$ cat config.mk
export PLATFORM = asap7
export DESIGN_NAME = button_conditioner_flat
export DESIGN_NICKNAME = d
export VERILOG_FILES = /design/src/rtl/button_conditioner_pkg.sv /design/src/rtl/button_conditioner_if.sv /design/src/rtl/button_conditioner_synchronizer.sv /design/src/rtl/button_conditioner.sv /design/src/flat_wrapper.sv
export SDC_FILE = /design/constraint.sdc
export NUM_CORES = 1
export LEC_CHECK = 0
export BUFFER_PORTS_ARGS = -buffer_cell BUFx2_ASAP7_75t_R
export CAP_MARGIN = 20
export CORE_AREA = 0.8 0.8 9.2 12.7
export CORNER = TC
export DETAILED_ROUTE_END_ITERATION = 7
export DIE_AREA = 0 0 10 13.5
export SLEW_MARGIN = 40
export SYNTH_ARGS = -nofsm -noshare
export SYNTH_HDL_FRONTEND = slang
export SYNTH_SLANG_ARGS = --single-unit
$ cat constraint.sdc
# times in ps, capacitances in fF
create_clock -name clk -period 290 [get_ports clk]
set_input_delay 14.5 -clock clk [delete_from_list [all_inputs] [get_ports clk]]
set_output_delay 14.5 -clock clk [all_outputs]
set_load 5 [all_outputs]
$ cat src/rtl/button_conditioner_pkg.sv
// Shared definitions for the button conditioner slice.
//   DEF_*  : default parameter values, expressed in clock cycles.
//   cnt_w  : counter width helper; returns at least 1 bit even for n <= 1.
package button_conditioner_pkg;

  localparam int DEF_WIDTH          = 4;
  localparam int DEF_SAMPLE_CNT_MAX = 25000;  // 200 us at 125 MHz
  localparam int DEF_PULSE_CNT_MAX  = 150;    // ~30 ms of stable samples

  function automatic int cnt_w(input int n);
    return (n <= 1) ? 1 : $clog2(n);
  endfunction

endpackage

$ cat src/rtl/button_conditioner_if.sv
// Button bundle between the board pins and the conditioner.
//   buttons_in : raw asynchronous pins (driven by master)
//   level      : debounced pressed state, 1 = pressed
//   pulse      : one-cycle strobe on each debounced press
// Signal semantics: there is no valid/ready handshake; level is a steady
// state signal and pulse is a self-contained single-cycle enable that the
// consumer must sample on the cycle it is high.
interface button_conditioner_if
  import button_conditioner_pkg::*;
#(
  parameter int WIDTH = DEF_WIDTH
);

  logic [WIDTH-1:0] buttons_in;
  logic [WIDTH-1:0] level;
  logic [WIDTH-1:0] pulse;

  modport master (output buttons_in, input level, input pulse);
  modport slave  (input buttons_in, output level, output pulse);

endinterface

$ cat src/rtl/button_conditioner_synchronizer.sv
// Two-flop synchronizer for asynchronous level inputs (buttons, switches).
//   clk    : destination clock
//   rst    : asynchronous active-high reset, both stages clear to 0
//   async_i: asynchronous inputs
//   sync_o : inputs brought into the clk domain, 2 cycles of latency
module button_conditioner_synchronizer #(
  parameter int WIDTH = 4
) (
  input  logic             clk,
  input  logic             rst,
  input  logic [WIDTH-1:0] async_i,
  output logic [WIDTH-1:0] sync_o
);

  logic [WIDTH-1:0] s1_q;
  logic [WIDTH-1:0] s2_q;

  always_ff @(posedge clk or posedge rst) begin
    if (rst) begin
      s1_q <= '0;
      s2_q <= '0;
    end else begin
      s1_q <= async_i;
      s2_q <= s1_q;
    end
  end

  assign sync_o = s2_q;

endmodule

$ cat src/rtl/button_conditioner.sv
// Push-button conditioner: normalize polarity, synchronize, debounce with a
// shared sample tick and per-bit saturating counters, then emit a one-cycle
// pulse on each debounced press.
//   clk : system clock
//   rst : asynchronous active-high reset; outputs drop to 0 immediately
//   bus : slave side of button_conditioner_if (buttons_in in, level/pulse out)
module button_conditioner
  import button_conditioner_pkg::*;
#(
  parameter int WIDTH          = DEF_WIDTH,
  parameter bit ACTIVE_LOW     = 1'b1,
  parameter int SAMPLE_CNT_MAX = DEF_SAMPLE_CNT_MAX,
  parameter int PULSE_CNT_MAX  = DEF_PULSE_CNT_MAX
) (
  input logic                 clk,
  input logic                 rst,
  button_conditioner_if.slave bus
);

  localparam int TW = cnt_w(SAMPLE_CNT_MAX);
  localparam int PW = cnt_w(PULSE_CNT_MAX + 1);
  localparam logic [TW-1:0] TICK_LAST = TW'(SAMPLE_CNT_MAX - 1);
  localparam logic [PW-1:0] CNT_SAT   = PW'(PULSE_CNT_MAX);

  logic [WIDTH-1:0] norm;
  logic [WIDTH-1:0] sync;
  logic [TW-1:0]    tick_cnt_q, tick_cnt_d;
  logic             tick;
  logic [PW-1:0]    cnt_q [WIDTH];
  logic [PW-1:0]    cnt_d [WIDTH];
  logic [WIDTH-1:0] level;
  logic [WIDTH-1:0] prev_q;

  // Polarity is fixed before synchronization so everything downstream
  // treats 1 as pressed.
  assign norm = ACTIVE_LOW ? ~bus.buttons_in : bus.buttons_in;

  button_conditioner_synchronizer #(.WIDTH(WIDTH)) u_sync (
    .clk    (clk),
    .rst    (rst),
    .async_i(norm),
    .sync_o (sync)
  );

  // Free-running sample tick shared by all bits.
  assign tick       = (tick_cnt_q == TICK_LAST);
  assign tick_cnt_d = tick ? '0 : tick_cnt_q + TW'(1);

  // A single released sample restarts qualification; presses only advance
  // on ticks and saturate so a long hold never re-triggers.
  always_comb begin
    for (int i = 0; i < WIDTH; i++) begin
      cnt_d[i] = cnt_q[i];
      if (!sync[i]) begin
        cnt_d[i] = '0;
      end else if (tick && (cnt_q[i] < CNT_SAT)) begin
        cnt_d[i] = cnt_q[i] + PW'(1);
      end
    end
  end

  always_comb begin
    level = '0;
    for (int i = 0; i < WIDTH; i++) begin
      level[i] = (cnt_q[i] == CNT_SAT);
    end
  end

  always_ff @(posedge clk or posedge rst) begin
    if (rst) begin
      tick_cnt_q <= '0;
      prev_q     <= '0;
      for (int i = 0; i < WIDTH; i++) begin
        cnt_q[i] <= '0;
      end
    end else begin
      tick_cnt_q <= tick_cnt_d;
      prev_q     <= level;
      for (int i = 0; i < WIDTH; i++) begin
        cnt_q[i] <= cnt_d[i];
      end
    end
  end

  assign bus.level = level;
  assign bus.pulse = level & ~prev_q;

endmodule

$ cat src/flat_wrapper.sv
// flat-port wrapper written by rule: the top's interface ports become plain ports
module button_conditioner_flat import button_conditioner_pkg::*;
#(
  parameter int WIDTH          = DEF_WIDTH,
  parameter bit ACTIVE_LOW     = 1'b1,
  parameter int SAMPLE_CNT_MAX = DEF_SAMPLE_CNT_MAX,
  parameter int PULSE_CNT_MAX  = DEF_PULSE_CNT_MAX
)
  (clk, rst, bus_buttons_in, bus_level, bus_pulse);
  button_conditioner_if #(.WIDTH(WIDTH)) bus_i ();
  input logic clk;
  input logic rst;
  input wire logic [$bits(bus_i.buttons_in)-1:0] bus_buttons_in;
  output wire logic [$bits(bus_i.level)-1:0] bus_level;
  output wire logic [$bits(bus_i.pulse)-1:0] bus_pulse;
  assign bus_i.buttons_in = bus_buttons_in;
  assign bus_level = bus_i.level;
  assign bus_pulse = bus_i.pulse;
  button_conditioner #(.WIDTH(WIDTH), .ACTIVE_LOW(ACTIVE_LOW), .SAMPLE_CNT_MAX(SAMPLE_CNT_MAX), .PULSE_CNT_MAX(PULSE_CNT_MAX)) u_core (.clk(clk), .rst(rst), .bus(bus_i));
endmodule
==> insert_results.sql, run 1 <==
INSERT INTO impl_metrics (metric_group, metric, value, unit) VALUES
('sta', 'post-route-period-util', '100.1', '%'),
('critical_path', 'crit_family', 'simple AND/OR/NAND/NOR gates', ''),
('cts', 'clkSlewWorstSetupHoldPaths', '19', 'ps'),
('sta', 'setup_viol', '1', ''),
('power', 'power_per_cell_area', '6476', 'nW/um^2'),
('sta', 'clock-skew-final', '3.457', 'ps'),
('route', 'drtIter0Drc', '56', ''),
('global_route', 'number_of_global_route_vias_before_repair', '2844', ''),
('route', 'avg_wl_per_cell', '1.435', 'um'),
('critical_path', 'critPathMaxStageDelay', '73', 'ps'),
('worst_hold_path', 'min-delay-path-class', 'in2reg', ''),
('cts', 'tritoncts', 'built', ''),
('power', 'share_seq_of_total_power', '39.1', '%'),
('floorplanning', 'dieHeight', '13.50', 'um'),
('sta', 'timing.fmax', '3445', 'MHz'),
('critical_path', 'sequence_of_cells_on_the_critical_path', 'OR5x2 -> OR4x2 -> OR3x1 -> OR2x2 -> XOR2x2', ''),
('critical_path', 'cp_data_arrival_time', '334', 'ps'),
('yosys', 'yosys.area.top_type', 'DFFASRHQNx1_ASAP7_75t_R', ''),
('critical_path', 'critical_path.max_fanout', '4', ''),
('sta', 'worst_slack', '-0.2859', 'ps'),
('run', 'max-cap-violations', '0', ''),
('placement', 'post-dp-hpwl', '509.2', 'um'),
('cts', 'buffer_cell_driving_the_clock_tree_root', 'BUFx4_ASAP7_75t_R', ''),
('layout', 'syn_to_layout_area_delta', '32.81', '%'),
('global_route', 'grt_start_max_net_pins', '60', ''),
('power', 'share_clk_of_total_power', '55.5', '%'),
('floorplanning', 'fp.dieW', '10', 'um'),
('power', 'netSwitchingFraction', '26.69', '%'),
('critical_path', 'worst_path_buffer_plus_inverter_count', '0', ''),
('power', 'vdd_ir_drop_max', '1.653', 'mV'),
('yosys', 'number_of_warning_messages_in_the_yosys_log', '1', ''),
('power', 'intPower', '0.2712', 'mW'),
('global_route', 'grt_remaining_overflow', '0', ''),
('sta', 'max-slew-margin-rel', '78.04', '%'),
('sta', 'whs', '5.230', 'ps'),
('floorplanning', 'boundaryPins', '14', ''),
('sta', 'final_hold_vio_count', '0', ''),
('sta', 'worstMarginPinSlew', '70.26', 'ps'),
('global_route', 'track_usage', '7.362', '%'),
('critical_path', 'crit_end_element', 'flip-flop', ''),
('yosys', 'post_synth_most_frequent_cells', 'DFFASRHQNx1_ASAP7_75t_R (59), INVx1_ASAP7_75t_R (51), AND3x1_ASAP7_75t_R (17)', ''),
('worst_hold_path', 'timing.hold.worst_path_depth', '5', ''),
('floorplanning', 'core.rowCount', '44', ''),
('sta', 'finalCriticalPeriod', '290.3', 'ps'),
('yosys', 'synth_sequential_area_ratio', '52.00', '%'),
('floorplanning', 'initial_utilization', '43.25', '%'),
('sta', 'rsz0062_at_grt', 'true', ''),
('yosys', 'synth.lib_cells_used.distinct', '34', ''),
('critical_path', 'startpoint_type', 'flip-flop', ''),
('yosys', 'synthFlopType', 'DFFASRHQNx1_ASAP7_75t_R', ''),
('yosys', 'cell_with_the_most_instances_after_synthesis', 'DFFASRHQNx1_ASAP7_75t_R', ''),
('cts', 'cts_inserted_buffers', '9', ''),
('outcome', 'outcome', 'finished, violations left', ''),
('floorplanning', 'core-area', '99.44', 'um^2'),
('route', 'drt.antenna.violating_nets', '0', ''),
('yosys', 'synth_top_cell_area_share', '52.00', '%'),
('critical_path', 'r2r-end', 'u_core.tick_cnt_q[11]', ''),
('cts', 'htree_num_levels', '3', ''),
('critical_path', 'crit_slowest_cell', 'DFFASRHQNx1_ASAP7_75t_R', ''),
('yosys', 'synth.ff_latch_count', '59', ''),
('placement', 'placed_cells_incl_taps', '472', ''),
('power', 'finalPower', '0.3699', 'mW'),
('yosys', 'synthCells', '283', ''),
('layout', 'num-nets-final', '426', ''),
('critical_path', 'worstSetupPathType', 'reg2reg', ''),
('yosys', 'synthArstFlopShare', '100.0', '%'),
('yosys', 'netlist_top_cells_area', 'DFFASRHQNx1_ASAP7_75t_R (52%), INVx1_ASAP7_75t_R (5.2%), AND3x1_ASAP7_75t_R (3.5%)', ''),
('floorplanning', 'die_area', '135.0', 'um^2'),
('power', 'p_leak', '46.96', 'nW'),
('outcome', 'violations', 'setup timing', ''),
('cts', 'cts_sinks', '59', '');
power by group through the flow:
| stage | logic [mW] | registers (mW) | clock network [mW] |
|---|---|---|---|
| finish | 0.0199 | 0.145 | 0.205 |
| global route | 0.0217 | 0.144 | 0.217 |
| CTS | 0.0169 | 0.145 | 0.208 |
| detailed placement | 0.0142 | 0.149 | 0 |
| global placement | 0.0142 | 0.149 | 0 |
| floorplan | 0.0126 | 0.148 | 0 |
tightest hold or removal path: cells and delay by family:
kind	cells	cell delay, ps
buffers and inverters	5	66
how the worst max path moves through the flow:
stage                         startpoint                     to  slack, ps  cells after the start
floorplan           u_core.tick_cnt_q[1]  u_core.tick_cnt_q[14]        -10                      5
global placement    u_core.tick_cnt_q[2]  u_core.tick_cnt_q[11]         -2                      5
detailed placement  u_core.tick_cnt_q[2]  u_core.tick_cnt_q[11]         -4                      5
CTS                 u_core.tick_cnt_q[1]  u_core.tick_cnt_q[11]      0.009                      5
global route        u_core.tick_cnt_q[2]       u_core.cnt_q[21]         -7                      6
finish              u_core.tick_cnt_q[1]  u_core.tick_cnt_q[11]       -0.3                      5
cell families after synthesis:
logic type / share of synthesized area [%]
XOR/XNOR: 4.475
other: 0.1017
flip-flops: 52.00
AO/OA/AOI/OAI: 13.76
AND/OR/NAND/NOR: 23.22
buffers and inverters: 6.441
timing repair:
item                       CTS  global route
resized for setup            7             7
pin swaps                    9            12
setup endpoints to repair    8            11
hold endpoints to repair     4            15
hold buffers                12             2
setup buffers                7             2
placed cells by master, fill, tap and decap left out, types with 2 or more instances in the layout:
cell / instances
AND2x2_ASAP7_75t_R: 14
BUFx3_ASAP7_75t_R: 45
OAI22x1_ASAP7_75t_R: 2
OA21x2_ASAP7_75t_R: 7
AO31x2_ASAP7_75t_R: 2
OR4x1_ASAP7_75t_R: 12
AO21x1_ASAP7_75t_R: 12
AND5x2_ASAP7_75t_R: 4
AND3x1_ASAP7_75t_R: 17
OA211x2_ASAP7_75t_R: 12
NOR3x1_ASAP7_75t_R: 4
OR2x2_ASAP7_75t_R: 4
AND5x1_ASAP7_75t_R: 3
AND4x1_ASAP7_75t_R: 9
BUFx4_ASAP7_75t_R: 9
OR5x1_ASAP7_75t_R: 2
DFFASRHQNx1_ASAP7_75t_R: 59
OAI21x1_ASAP7_75t_R: 7
BUFx2_ASAP7_75t_R: 25
XOR2x2_ASAP7_75t_R: 3
NAND2x1_ASAP7_75t_R: 9
AOI21x1_ASAP7_75t_R: 6
TIEHIx1_ASAP7_75t_R: 59
OR3x1_ASAP7_75t_R: 9
XNOR2x2_ASAP7_75t_R: 9
NOR2x1_ASAP7_75t_R: 9
BUFx6f_ASAP7_75t_R: 4
BUFx8_ASAP7_75t_R: 4
INVx1_ASAP7_75t_R: 50
sequential cells by signal, indices dropped and copies added, names as in the netlist:
register              count
u_core.u_sync.s1_q        4
u_core.cnt_q             32
u_core.u_sync.sync_o      4
u_core.tick_cnt_q        15
u_core.prev_q             4
per-stage QoR:
| stage | area (um^2) | util, % | setup TNS (ps) | worst slack, ps |
|---|---|---|---|---|
| finish | 57.12 | 57.45 | -0.2859 | -0.2859 |
| CTS | 55.75 | 56.07 | 0 | 0.009354 |
| detailed placement | 52.01 | 52.30 | -4.639 | -4.350 |
| global route | 57.12 | 57.45 | -28.43 | -6.713 |
| floorplan | 45.78 | - | -29.95 | -10.03 |
| global placement | 52.01 | 52.30 | -1.560 | -1.560 |
cell type report:
| type | count | area, um^2 |
|---|---|---|
| clock buffers | 16 | 1.968 |
| fillers | 501 | 42.31 |
| inverters | 51 | 2.245 |
| multi-input cells | 165 | 18.53 |
| flip-flops and latches | 59 | 22.37 |
| well taps | 88 | 2.566 |
| tie cells | 59 | 2.581 |
| repair buffers | 75 | 6.867 |
per-layer routing:
metal	routed length [um]	up-vias	GRT usage (%)
M5	17	0	2.422
M4	46	16	2.492
M7	0	-	0
M6	0	0	0
M1	-	1185	-
M2	273	1665	15.14
M3	398	103	15.74
(Power assumes the default switching activity.)
==> inputs of run 2 (changes only) <==
--- a/config.mk
+++ b/config.mk
@@ -9,6 +9,7 @@
 export CAP_MARGIN = 20
 export CORE_AREA = 0.8 0.8 9.2 12.7
 export CORNER = TC
+export CTS_BUF_LIST = BUFx16f_ASAP7_75t_R
 export DETAILED_ROUTE_END_ITERATION = 7
 export DIE_AREA = 0 0 10 13.5
 export SLEW_MARGIN = 40
==> insert_results.sql, run 2 (synthesized netlist as in run 1, its figures left out) <==
INSERT INTO impl_metrics (metric_group, metric, value, unit) VALUES
('outcome', 'outcome', 'complete, no violations', ''),
('placement', 'port_buffers', '13', ''),
('critical_path', 'worstSetupPathType', 'reg2reg', ''),
('sta', 'clock-skew-final', '3.477', 'ps'),
('sta', 'slew_viol_final', '0', ''),
('sta', 'rsz0062_at_grt', 'true', ''),
('critical_path', 'crit_family', 'simple AND/OR/NAND/NOR gates', ''),
('critical_path', 'crit_slowest_cell', 'DFFASRHQNx1_ASAP7_75t_R', ''),
('floorplanning', 'initial_utilization', '43.25', '%'),
('sta', 'worst_slack', '1.654', 'ps'),
('global_route', 'm4_usage', '2.340', '%'),
('floorplanning', 'core.rowCount', '44', ''),
('cts', 'htree_num_levels', '3', ''),
('sta', 'worstMarginPinSlew', '71.23', 'ps'),
('global_route', 'first_pass_grt_wire_length', '1.233', 'mm'),
('cts', 'clockBufferDepth', '2', ''),
('layout', 'antenna_cells', '0', ''),
('route', 'drt.antenna.violating_nets', '0', ''),
('sta', 'setup_viol', '0', ''),
('global_route', 'track_usage', '7.185', '%'),
('route', 'drt_first_pass_iters', '3', ''),
('sta', 'final_hold_vio_count', '0', ''),
('cts', 'cts_inserted_buffers', '9', ''),
('layout', 'finish.cell_count_without_fillers', '507', ''),
('critical_path', 'sequence_of_cells_on_the_critical_path', 'OR5x2 -> OR4x2 -> OR3x1 -> OR2x2 -> XOR2x2', ''),
('layout', 'reg.largest.list', 'u_core.cnt_q x32, u_core.tick_cnt_q x15', ''),
('route', 'drtIter0Drc', '70', ''),
('critical_path', 'crit_end_element', 'flip-flop', ''),
('global_route', 'groute.layer.m3.usage', '15.46', '%'),
('layout', 'regMostFlops', 'u_core.cnt_q', ''),
('sta', 'timing.fmax', '3468', 'MHz'),
('placement', 'routabilityCongestion', '0.5622', ''),
('worst_hold_path', 'min-delay-path-class', 'in2reg', ''),
('critical_path', 'cp_data_arrival_time', '316', 'ps'),
('global_route', 'globalRoute.busiestLayer', 'M3', ''),
('critical_path', 'critPathMaxStageDelay', '70', 'ps'),
('cts', 'buffer_cell_driving_the_clock_tree_root', 'BUFx16f_ASAP7_75t_R', ''),
('sta', 'finalCriticalPeriod', '288.3', 'ps'),
('critical_path', 'critical_path.max_fanout', '4', ''),
('route', 'm2_length', '280', 'um'),
('placement', 'placed_cells_incl_taps', '472', ''),
('floorplanning', 'fp.dieW', '10', 'um'),
('layout', 'syn_to_layout_area_delta', '33.36', '%'),
('cts', 'clkSlewWorstSetupHoldPaths', '10', 'ps'),
('route', 'avg_wl_per_cell', '1.422', 'um'),
('placement', 'placement.setup.worst_slack', '-4.350', 'ps'),
('layout', 'drive_above_1_share', '34.13', '%'),
('power', 'power_per_cell_area', '8604', 'nW/um^2'),
('cts', 'tritoncts', 'built', ''),
('global_route', 'groute.layer.m2.usage', '14.76', '%'),
('route', 'avgViaCountPerCell', '5.803', ''),
('floorplanning', 'dieHeight', '13.50', 'um'),
('layout', 'finish.utilization', '57.68', '%'),
('run', 'max-cap-violations', '0', ''),
('placement', 'post-dp-hpwl', '509.2', 'um'),
('cts', 'cts_sinks', '59', ''),
('layout', 'largest_reg_flops', '32', ''),
('floorplanning', 'boundaryPins', '14', ''),
('critical_path', 'startpoint_type', 'flip-flop', ''),
('power', 'p_leak', '47.71', 'nW'),
('critical_path', 'data_required_time_of_the_critical_path', '318', 'ps'),
('global_route', 'number_of_global_route_vias_before_repair', '2810', ''),
('floorplanning', 'die_area', '135.0', 'um^2'),
('route', 'm4WireLength', '35', 'um'),
('sta', 'max-slew-margin-rel', '77.74', '%'),
('power', 'vdd_ir_drop_max', '4.044', 'mV'),
('floorplanning', 'core-area', '99.44', 'um^2'),
('route', 'detailroute.wirelength.m3', '388', 'um'),
('sta', 'post-route-period-util', '99.43', '%'),
('critical_path', 'worst_path_buffer_plus_inverter_count', '0', ''),
('global_route', 'grt_start_max_net_pins', '60', ''),
('layout', 'mostFrequentLayoutCells', 'DFFASRHQNx1_ASAP7_75t_R (59), TIEHIx1_ASAP7_75t_R (59), INVx1_ASAP7_75t_R (52)', ''),
('route', 'finalWirelength', '721', 'um'),
('global_route', 'grt_remaining_overflow', '0', ''),
('layout', 'num-nets-final', '420', ''),
('route', 'drc', '0', ''),
('route', 'vias', '2942', ''),
('cts', 'worst_skew_pair.late_latency', '47', 'ps');
==> run 2: cell types whose count changed in the layout (fill, tap and decap cells not counted), moves of 2 or more <==
| cell | change |
|---|---|
| AND5x2_ASAP7_75t_R | -2 |
| INVx2_ASAP7_75t_R | +5 |
| BUFx2_ASAP7_75t_R | -3 |
| BUFx16f_ASAP7_75t_R | +9 |
| BUFx8_ASAP7_75t_R | -4 |
| AND5x1_ASAP7_75t_R | +2 |
| BUFx6f_ASAP7_75t_R | -3 |
| BUFx4_ASAP7_75t_R | -9 |
| INVx1_ASAP7_75t_R | +2 |
==> run 2: final cells by class <==
cell class                 instances  area, um^2
clock buffer                       9       2.887
clock inverter                     7      0.3791
fill                             499       42.08
inverter                          51       2.245
multi-input combinational        165       18.18
sequential                        59       22.37
tap                               88       2.566
tie                               59       2.581
timing repair buffer              69       6.153
==> run 2: worst min-delay path, cell delays in order <==
cell and delay [ps]:
BUFx2_ASAP7_75t_R 13, BUFx2_ASAP7_75t_R 15, BUFx2_ASAP7_75t_R 15, INVx1_ASAP7_75t_R 6
==> run 2: final timing paths <==
check / startpoint / endpoint / slack (ps) / cells after the start
min reg2reg: u_core.u_sync.s1_q[3] / u_core.u_sync.sync_o[3] / 47 / 1
max in group asynchronous: rst / u_core.cnt_q[5] / 211 / 5
min in group asynchronous: rst / u_core.cnt_q[9] / 11 / 4
max reg2reg: u_core.tick_cnt_q[1] / u_core.tick_cnt_q[11] / 2 / 5
max: u_core.tick_cnt_q[1] / u_core.tick_cnt_q[11] / 2 / 5
min: bus_buttons_in[3] / u_core.u_sync.s1_q[3] / 5 / 4
==> run 2: per-stage QoR <==
| step | cell area [um^2] | setup TNS (ps) | hold slack (ps) | power (mW) |
|---|---|---|---|---|
| finish | 57.36 | 0 | 5.307 | 0.4935 |
| global route | 57.36 | -13.15 | 4.728 | 0.5065 |
| floorplan | 45.78 | -29.95 | 8.233 | 0.1603 |
| detailed placement | 52.01 | -4.639 | 23.95 | 0.1629 |
| global placement | 52.01 | -1.560 | 23.72 | 0.1628 |
| CTS | 56.21 | 0 | 4.388 | 0.4926 |
==> run 2: where the power goes <==
part | internal, mW | leakage [nW] | switching [mW]
clock network | 0.217 | 4.91 | 0.111
logic | 0.00542 | 34.0 | 0.0133
registers | 0.144 | 8.80 | 0.00182
total | 0.367 | 47.7 | 0.127
==> run 2: timing repair <==
action	in CTS	in global routing
hold buffers	8	1
gates resized for setup	0	1
pin swaps	3	6
setup endpoints to repair	4	9
endpoints found under the hold margin	4	15
setup buffers	4	4
==> run 2: per-layer routing <==
metal / up-vias / part of all wire [%]
M3: 78 / 54
M1: 1173 / -
M6: 0 / 0
M4: 15 / 4.9
M7: - / 0
M2: 1676 / 39
M5: 0 / 2.4
==> inputs of run 3 (changes only) <==
--- a/config.mk
+++ b/config.mk
@@ -7,11 +7,13 @@
 export LEC_CHECK = 0
 export BUFFER_PORTS_ARGS = -buffer_cell BUFx2_ASAP7_75t_R
 export CAP_MARGIN = 20
-export CORE_AREA = 0.8 0.8 9.2 12.7
+export CORE_AREA = 0.8 0.8 10.7 10.9
 export CORNER = TC
 export CTS_BUF_LIST = BUFx16f_ASAP7_75t_R
 export DETAILED_ROUTE_END_ITERATION = 7
-export DIE_AREA = 0 0 10 13.5
+export DIE_AREA = 0 0 11.5 11.7
+export HOLD_SLACK_MARGIN = 12.0
+export PLACE_DENSITY = 0.74
 export SLEW_MARGIN = 40
 export SYNTH_ARGS = -nofsm -noshare
 export SYNTH_HDL_FRONTEND = slang
==> insert_results.sql, run 3 (synthesized netlist as in run 1, its figures left out) <==
INSERT INTO impl_metrics (metric_group, metric, value, unit) VALUES
('cts', 'tritoncts', 'built', ''),
('floorplanning', 'initial_utilization', '43.57', '%'),
('placement', 'routabilityCongestion', '0.4967', ''),
('critical_path', 'critical_path.reg2reg.startpoint', 'u_core.tick_cnt_q[2]', ''),
('layout', 'regMostFlops', 'u_core.cnt_q', ''),
('floorplanning', 'dieHeight', '11.70', 'um'),
('placement', 'placed_cells_incl_taps', '460', ''),
('route', 'avg_wl_per_cell', '1.478', 'um'),
('cts', 'worst_skew_pair.late_latency', '46', 'ps'),
('power', 'p_leak', '48.11', 'nW'),
('route', 'vias', '3024', ''),
('route', 'drt.antenna.violating_nets', '0', ''),
('run', 'max-cap-violations', '0', ''),
('critical_path', 'data_required_time_of_the_critical_path', '317', 'ps'),
('cts', 'clockBufferDepth', '2', ''),
('layout', 'largest_reg_flops', '32', ''),
('layout', 'num-nets-final', '425', ''),
('route', 'avgViaCountPerCell', '6.072', ''),
('layout', 'syn_to_layout_area_delta', '32.68', '%'),
('placement', 'post-dp-hpwl', '539.3', 'um'),
('layout', 'drive_above_1_share', '35.61', '%'),
('power', 'finalPower', '0.5148', 'mW'),
('route', 'drc', '0', ''),
('global_route', 'number_of_global_route_vias_before_repair', '2928', ''),
('layout', 'finish.cell_count_without_fillers', '498', ''),
('cts', 'cts_sinks', '59', ''),
('critical_path', 'startpoint_type', 'flip-flop', ''),
('global_route', 'grt_start_max_net_pins', '32', ''),
('route', 'drtIter0Drc', '30', ''),
('floorplanning', 'boundaryPins', '14', ''),
('route', 'finalWirelength', '736', 'um'),
('sta', 'rsz0062_at_grt', 'true', ''),
('cts', 'clkSlewWorstSetupHoldPaths', '11', 'ps'),
('sta', 'max-slew-margin-rel', '60.31', '%'),
('cts', 'cts_inserted_buffers', '9', ''),
('sta', 'worstMarginPinSlew', '127.0', 'ps'),
('worst_hold_path', 'min-delay-path-class', 'in2async', ''),
('outcome', 'violations', 'setup timing', ''),
('power', 'vdd_ir_drop_max', '4.353', 'mV'),
('sta', 'final_hold_vio_count', '0', ''),
('route', 'drt_first_pass_iters', '2', ''),
('sta', 'setup_viol', '1', ''),
('sta', 'worst_slack', '-0.1052', 'ps'),
('critical_path', 'r2r-end', 'u_core.tick_cnt_q[11]', ''),
('sta', 'finalCriticalPeriod', '290.1', 'ps'),
('cts', 'htree_num_levels', '3', ''),
('critical_path', 'ff2ff_path_depth', '5', ''),
('placement', 'port_buffers', '13', ''),
('layout', 'antenna_cells', '0', ''),
('floorplanning', 'fp.dieW', '11.50', 'um'),
('critical_path', 'cp_data_arrival_time', '317', 'ps'),
('floorplanning', 'core-area', '98.72', 'um^2'),
('floorplanning', 'core.rowCount', '37', ''),
('global_route', 'grt_remaining_overflow', '0', ''),
('sta', 'slew_viol_final', '0', ''),
('sta', 'timing.fmax', '3447', 'MHz'),
('global_route', 'first_pass_grt_wire_length', '1.287', 'mm'),
('critical_path', 'rrSetupSlack', '-0.1', 'ps'),
('layout', 'mostFrequentLayoutCells', 'DFFASRHQNx1_ASAP7_75t_R (59), TIEHIx1_ASAP7_75t_R (59), INVx1_ASAP7_75t_R (50)', ''),
('critical_path', 'crit_end_element', 'flip-flop', ''),
('sta', 'clock-skew-final', '3.822', 'ps'),
('power', 'power_per_cell_area', '9022', 'nW/um^2'),
('floorplanning', 'die_area', '134.6', 'um^2'),
('outcome', 'outcome', 'finished, violations left', ''),
('cts', 'buffer_cell_driving_the_clock_tree_root', 'BUFx16f_ASAP7_75t_R', ''),
('global_route', 'track_usage', '7.336', '%'),
('critical_path', 'critical_path.max_fanout', '4', ''),
('sta', 'post-route-period-util', '100.0', '%'),
('layout', 'reg.largest.list', 'u_core.cnt_q x32, u_core.tick_cnt_q x15', ''),
('critical_path', 'worstSetupPathType', 'reg2reg', '');
==> run 3: cell types whose count changed in the layout (fill, tap and decap cells not counted), sizes merged <==
cell	change
BUF	+5
==> run 3: repair_timing <==
item,in CTS,in global routing
resized for setup,0,2
hold buffers,13,0
cloned,0,0
pin swaps,2,6
hold endpoints to repair,33,0
setup buffers,4,5
setup endpoints to repair,2,20
==> run 3: area by class of cell <==
class | instances | area [um^2]
clock inverters | 7 | 0.6415
repair buffers | 74 | 6.153
well taps | 74 | 2.158
inverters | 51 | 2.245
clock buffers | 9 | 2.887
flip-flops and latches | 59 | 22.37
fillers | 488 | 41.66
tie cells | 59 | 2.581
multi-input cells | 165 | 18.04
==> run 3: worst max path at each step <==
stage | start | endpoint | slack, ps | depth (start not counted)
2_1_floorplan | u_core.tick_cnt_q[1] | u_core.tick_cnt_q[14] | -10 | 5
3_3_place_gp | u_core.tick_cnt_q[3] | u_core.tick_cnt_q[11] | 2 | 5
3_5_place_dp | u_core.tick_cnt_q[3] | u_core.tick_cnt_q[11] | -0.6 | 5
4_1_cts | u_core.tick_cnt_q[2] | u_core.tick_cnt_q[11] | -0.5 | 5
5_1_grt | u_core.tick_cnt_q[2] | u_core.tick_cnt_q[11] | -7 | 5
6_report | u_core.tick_cnt_q[2] | u_core.tick_cnt_q[11] | -0.1 | 5
==> run 3: critical path: stages (launching register included) <==
cell and delay (ps):
DFFASRHQNx1_ASAP7_75t_R 71, OR5x2_ASAP7_75t_R 62, OR4x2_ASAP7_75t_R 47, OR3x1_ASAP7_75t_R 33, OR2x2_ASAP7_75t_R 25, XOR2x2_ASAP7_75t_R 32
==> run 3: routing by layer <==
layer	routed length (um)	GRT usage (%)	share of wire, %	vias to the layer above
M7	0	0	0	-
M6	0	0	0	0
M5	24	3.520	3.3	0
M4	49	1.559	6.7	18
M3	392	15.45	53	123
M2	269	15.46	37	1700
M1	-	-	-	1183
==> run 3: where the power goes <==
part / total [mW] / switching (mW) / internal (mW)
clock network: 0.351 / 0.126 / 0.225
logic: 0.0176 / 0.0133 / 0.00429
registers: 0.146 / 0.00181 / 0.144
==> run 3: metrics by stage <==
step	setup TNS [ps]	area [um^2]	hold WS, ps	utilization [%]	worst slack (ps)
CTS	-0.5132	56.60	14.11	57.33	-0.5132
global placement	0	51.77	23.75	52.44	2.203
detailed placement	-0.5691	51.77	24.10	52.44	-0.5691
global route	-21.73	57.07	16.93	57.81	-6.578
finish	-0.1052	57.07	14.49	57.81	-0.1052
floorplan	-29.95	45.78	8.233	-	-10.03
